===== src/rtl/alsu_txn_driver.sv =====
// ---------------------------------------------------------------------------
// alsu_txn_driver
//
// Transaction-level initiator for the ALSU. It accepts operation requests on a
// valid/ready port and registers each one onto the ALSU input pins for one
// cycle. It captures the ALSU result a fixed latency later and queues it, with
// the invalid-stimulus flag, in a response FIFO that the consumer can stall.
// Sustains one operation per clock when the consumer keeps up.
//
// Ports
//   clk, rst               clock; synchronous active-high reset
//   req_valid/req_ready    request handshake
//   req_*                  operation fields (A, B, cin, serial_in, red_op_A/B,
//                          opcode, bypass_A/B, direction)
//   alsu_rst               ALSU reset, follows rst combinationally
//   alsu_*                 registered drive of the request fields (idle = 0)
//   alsu_out, alsu_leds    ALSU result inputs
//   rsp_valid/rsp_ready    response handshake at the FIFO head
//   rsp_out/leds/invalid   head entry (zero while the FIFO is empty)
//   txn_count              accepted requests, saturating
//   invalid_count          accepted invalid requests, saturating
// ---------------------------------------------------------------------------
module alsu_txn_driver #(
    parameter int ALSU_LAT   = 2,
    parameter int FIFO_DEPTH = 4,
    parameter int CNT_W      = 16
) (
    input  logic             clk,
    input  logic             rst,
    input  logic             req_valid,
    output logic             req_ready,
    input  logic [2:0]       req_A,
    input  logic [2:0]       req_B,
    input  logic             req_cin,
    input  logic             req_serial_in,
    input  logic             req_red_op_A,
    input  logic             req_red_op_B,
    input  logic [2:0]       req_opcode,
    input  logic             req_bypass_A,
    input  logic             req_bypass_B,
    input  logic             req_direction,
    output logic             alsu_rst,
    output logic [2:0]       alsu_A,
    output logic [2:0]       alsu_B,
    output logic             alsu_cin,
    output logic             alsu_serial_in,
    output logic             alsu_red_op_A,
    output logic             alsu_red_op_B,
    output logic [2:0]       alsu_opcode,
    output logic             alsu_bypass_A,
    output logic             alsu_bypass_B,
    output logic             alsu_direction,
    input  logic [5:0]       alsu_out,
    input  logic [15:0]      alsu_leds,
    output logic             rsp_valid,
    input  logic             rsp_ready,
    output logic [5:0]       rsp_out,
    output logic [15:0]      rsp_leds,
    output logic             rsp_invalid,
    output logic [CNT_W-1:0] txn_count,
    output logic [CNT_W-1:0] invalid_count
);

    localparam int STAGES  = ALSU_LAT + 1;
    localparam int PTR_W   = $clog2(FIFO_DEPTH);
    localparam int FCNT_W  = PTR_W + 1;
    localparam int OCC_W   = $clog2(FIFO_DEPTH + STAGES + 1) + 1;
    localparam int VEC_W   = 16;
    localparam int ENTRY_W = 6 + 16 + 1;

    // Request fields packed in the same order as the alsu_* unpack below
    logic [VEC_W-1:0]   reqVec;
    logic [VEC_W-1:0]   alsuVec_q, alsuVec_d;

    logic [STAGES-1:0]  tagValid_q, tagValid_d;
    logic [STAGES-1:0]  tagInv_q, tagInv_d;

    logic [ENTRY_W-1:0] fifoMem_q [FIFO_DEPTH];
    logic [PTR_W-1:0]   wrPtr_q, wrPtr_d;
    logic [PTR_W-1:0]   rdPtr_q, rdPtr_d;
    logic [FCNT_W-1:0]  fifoCount_q, fifoCount_d;

    logic [CNT_W-1:0]   txnCount_q, txnCount_d;
    logic [CNT_W-1:0]   invCount_q, invCount_d;

    logic               accept;
    logic               reqInv;
    logic               push;
    logic               pop;
    logic [OCC_W-1:0]   inflight;
    logic [OCC_W-1:0]   occupancy;
    logic [ENTRY_W-1:0] headEntry;

    assign reqVec = {req_A, req_B, req_cin, req_serial_in, req_red_op_A,
                     req_red_op_B, req_opcode, req_bypass_A, req_bypass_B,
                     req_direction};

    // Credit check: every in-flight tag already owns a FIFO slot, so the FIFO
    // can never be pushed while full unless the same edge also pops.
    always_comb begin
        inflight = '0;
        for (int i = 0; i < STAGES; i++) begin
            inflight = inflight + OCC_W'(tagValid_q[i]);
        end
        occupancy = inflight + OCC_W'(fifoCount_q);
        req_ready = occupancy < OCC_W'(FIFO_DEPTH);
    end

    assign accept = req_valid && req_ready;
    assign reqInv = ((req_red_op_A | req_red_op_B) & (req_opcode[1] | req_opcode[2]))
                  | (req_opcode[1] & req_opcode[2]);
    assign push   = tagValid_q[STAGES-1];
    assign pop    = rsp_valid && rsp_ready;

    // Next-state for the drive register, tag pipeline, FIFO control and
    // counters. Cycles without an accept drive the all-zero idle vector.
    always_comb begin
        alsuVec_d   = accept ? reqVec : '0;
        tagValid_d  = {tagValid_q[STAGES-2:0], accept};
        tagInv_d    = {tagInv_q[STAGES-2:0], reqInv & accept};
        wrPtr_d     = push ? wrPtr_q + PTR_W'(1) : wrPtr_q;
        rdPtr_d     = pop  ? rdPtr_q + PTR_W'(1) : rdPtr_q;
        fifoCount_d = fifoCount_q;
        if (push && !pop) begin
            fifoCount_d = fifoCount_q + FCNT_W'(1);
        end else if (!push && pop) begin
            fifoCount_d = fifoCount_q - FCNT_W'(1);
        end
        txnCount_d = txnCount_q;
        if (accept && (txnCount_q != '1)) begin
            txnCount_d = txnCount_q + CNT_W'(1);
        end
        invCount_d = invCount_q;
        if (accept && reqInv && (invCount_q != '1)) begin
            invCount_d = invCount_q + CNT_W'(1);
        end
    end

    // Control state; reset discards in-flight tags and queued responses
    always_ff @(posedge clk) begin
        if (rst) begin
            alsuVec_q   <= '0;
            tagValid_q  <= '0;
            tagInv_q    <= '0;
            wrPtr_q     <= '0;
            rdPtr_q     <= '0;
            fifoCount_q <= '0;
            txnCount_q  <= '0;
            invCount_q  <= '0;
        end else begin
            alsuVec_q   <= alsuVec_d;
            tagValid_q  <= tagValid_d;
            tagInv_q    <= tagInv_d;
            wrPtr_q     <= wrPtr_d;
            rdPtr_q     <= rdPtr_d;
            fifoCount_q <= fifoCount_d;
            txnCount_q  <= txnCount_d;
            invCount_q  <= invCount_d;
        end
    end

    // FIFO storage needs no reset: entries are only visible while counted
    always_ff @(posedge clk) begin
        if (push && !rst) begin
            fifoMem_q[wrPtr_q] <= {alsu_out, alsu_leds, tagInv_q[STAGES-1]};
        end
    end

    assign headEntry   = fifoMem_q[rdPtr_q];
    assign rsp_valid   = (fifoCount_q != '0);
    assign rsp_out     = rsp_valid ? headEntry[ENTRY_W-1 -: 6] : '0;
    assign rsp_leds    = rsp_valid ? headEntry[16:1] : '0;
    assign rsp_invalid = rsp_valid ? headEntry[0] : 1'b0;

    assign alsu_rst = rst;
    assign {alsu_A, alsu_B, alsu_cin, alsu_serial_in, alsu_red_op_A,
            alsu_red_op_B, alsu_opcode, alsu_bypass_A, alsu_bypass_B,
            alsu_direction} = alsuVec_q;

    assign txn_count     = txnCount_q;
    assign invalid_count = invCount_q;

endmodule


===== config.mk =====
export PLATFORM = ihp-sg13g2
export DESIGN_NAME = alsu_txn_driver
export DESIGN_NICKNAME = d
export VERILOG_FILES = /design/src/rtl/alsu_txn_driver.sv
export SDC_FILE = /design/constraint.sdc
export NUM_CORES = 1
export LEC_CHECK = 0
export ABC_AREA = 1
export BUFFER_PORTS_ARGS = -buffer_cell sg13g2_buf_1
export CAP_MARGIN = 5
export CORE_MARGIN = 22
export CORE_UTILIZATION = 57
export DETAILED_ROUTE_END_ITERATION = 12
export PLACE_DENSITY = 0.82
export SYNTH_ARGS = -nofsm -noshare
export SYNTH_HDL_FRONTEND = slang
export SYNTH_SLANG_ARGS = --single-unit

===== constraint.sdc =====
create_clock -name clk -period 2.1 [get_ports clk]
set_input_delay 0.315 -clock clk [delete_from_list [all_inputs] [get_ports clk]]
set_output_delay 0.315 -clock clk [all_outputs]
set_load 0.05 [all_outputs]

==> run metrics <==
drc violations 0; CTS Buf Count 49; post-synthesis compound-gate area fraction 13.01%; Worst Path Buf+Inv 1; # port buffers 115; hold_buf cts 0; simple-gate portion of the synthesized area 22.22%; cell row count 40; Final setup viols 0; # Post-CTS Setup Buffers 0; post_cts resized 0; placement-stage cell area 0.01563 sq mm; critical path peak fanout 7; Unique masters post-synth 24; maximum vdd drop 5.106 mV; wire length per cell 20.75 um; Iteration-0 DRC Markers 325; PnR Total Power 10.05 mW; Synth Register Bits 155; DR WL Metal4 460 um; first-pass detailed-route iteration total 4; count of warnings emitted by yosys 1; critical path startpoint invalid_count[0]; Worst Path Class, Setup reg2reg; period utilization 91.90%; Die Width 197.9 um; fraction of synthesized area in multiplexers 0%; Layout Cell Area excl Fill 0.01719 sq mm; fin crit period 1.930 ns; gr usage total 8.615%; global-route wire length before repair 39620 um; count of final hold-check violations 0; Via-to-Cell Ratio 5.225; pins over their fanout limit 1; Initial Utilization 58.15%; HP Class in2reg; Routed WL 25050 um; Max-cap violations 0; pwr/cell area 584.3 mW/mm^2; diode count 0; share of cells above drive strength 1 7.871%; core footprint 0.02322 sq mm; R2R Path Start invalid_count[0]; XOR/XNOR Fraction of Synth Area 2.257%; Metal2 Wirelength 14430 um; initial antenna violation count 0; HPWL after detailed placement 19140 um; Crit path max-delay family simple AND/OR/NAND/NOR gates; Layout Nets 1246; worst-margin pin slew 0.4608 ns; Final Max Tran Viols 0; CTS Buffer Depth 3; Remaining Overflow, GRT 0; via count 6307; Worst Setup End Kind flip-flop; Die H 197.9 um; DIE AREA 0.03917 sq mm; leakage power 477.5 nW; most used cell along the critical path nand2_2; clock slew at the register clock pins of the worst setup and hold paths 0.02 ns; failing checks fanout limit; Metal3 routed WL 10160 um; Routed Antenna Nets 0; Root Driver buf_8; worst hold start req_A[1]; fmax 0.5182 GHz; CP Data Required Time 2.35 ns; most frequent cells in the layout buf_1 (189), dfrbpq_1 (155), tiehi (155); Worst-Skew Late Latency 0.37 ns; worst path cell trace nand2_2 -> nor3_2 -> nand4_1 -> nor3_2 -> nand4_1 -> nor3_2 -> nand3_1 -> nand2_2 -> buf_2 -> nand2_2 -> nand2_2 -> nor2b_2; routability cong. 0.5230; leading register cell type out of synthesis dfrbpq_1; clk sinks 155; crit-path max cell delay 0.24 ns; H-Tree Depth 5; Critical Path Slowest Stage Cell nand4_1; startpoint types flip-flop; CTS tree built; Tapcell Cnt 0; DP Cell Count 1149; status finished with violations; largest family of logic cells by synthesized area simple AND/OR/NAND/NOR gates; Post-Synthesis Cells 852; Non-Filler Instances 1207; commonest non-fill, non-tap cell in the layout buf_1; Ports 116; Rel. slew slack 81.62%; vias in the first global route 6353; Max Clock Skew 0.005312 ns; post-synthesis sequential area ratio 56.23%; Synth Cell Area 0.01350 sq mm; Syn-to-layout area delta 27.31%; Syn Area/Cell 15.85 sq um; largest net degree at the start of global routing 17; arrival time at the worst endpoint 2.18 ns
[metrics by stage]
step / hold WS [ns] / setup TNS, ns / util, % / setup WS (ns)
6_report: 0.09368 / 0 / 74.03 / 0.1701
3_3_place_gp: 0.2484 / 0 / 67.31 / 0.2979
5_1_grt: 0.07668 / -0.01538 / 74.03 / -0.01026
4_1_cts: 0.08372 / 0 / 73.91 / 0.1730
3_5_place_dp: 0.2481 / 0 / 67.31 / 0.2068
2_1_floorplan: 0.2464 / 0 / - / 0.1992
[flip-flops by register name, summed over array words and instances, names as in the netlist, named ones only]
| signal | count |
|---|---|
| tagValid_q | 3 |
| fifoCount_q | 3 |
| wrPtr_q | 2 |
| rdPtr_q | 2 |
| invalid_count | 16 |
| fifoMem_q | 92 |
| tagInv_q | 3 |
| alsuVec_q | 16 |
| txn_count | 16 |
[report_power, final]
group	switching, mW	internal, mW
clock network	1.01	2.26
registers	0.145	4.49
logic	1.53	0.601
total	2.69	7.36
[path summary, 6_finish.rpt]
kind / end / slack [ns] / cells past startpoint
hold reg to reg: tagInv_q[2] / 0.25 / 1
setup / recovery: invalid_count[7] / 0.17 / 12
hold / removal: alsuVec_q[14] / 0.09 / 2
setup reg to reg: invalid_count[7] / 0.17 / 12
[cell families after synthesis]
family | after synthesis
AO/OA/AOI/OAI | 191
AND/OR/NAND/NOR | 355
buffers and inverters | 129
flip-flops | 155
other | 1
XOR/XNOR | 21
[area by class of cell]
class | count | area, sq um
clock buffer | 49 | 1504
clock inverter | 5 | 27.22
fill | 1067 | 6031
inverter | 79 | 431.8
multi-input combinational | 567 | 5062
sequential | 155 | 7593
tie | 155 | 1125
timing repair buffer | 197 | 1450
[Yosys cell counts, types with 20 or more instances]
| master | count | area (sq um) |
|---|---|---|
| nand2b_1 | 52 | 471.7 |
| o21ai_1 | 129 | 1170 |
| nand3_1 | 59 | 535.2 |
| inv_1 | 78 | 424.6 |
| a21oi_1 | 57 | 517.1 |
| nor2_1 | 39 | 283.0 |
| nand2_2 | 20 | 217.7 |
| dfrbpq_1 | 155 | 7593 |
| xnor2_1 | 21 | 304.8 |
| nor2b_1 | 21 | 190.5 |
| nand2_1 | 143 | 1038 |
| buf_1 | 44 | 319.3 |
[per-layer routing]
layer / vias to the layer above / GRT usage (%) / share of wire (%)
Metal1: 3426 / - / -
Metal2: 2783 / 23.22 / 58
Metal3: 98 / 12.49 / 41
Metal4: 0 / 0 / 1.8
Metal5: - / 0 / 0
(Power assumes the default switching activity.)
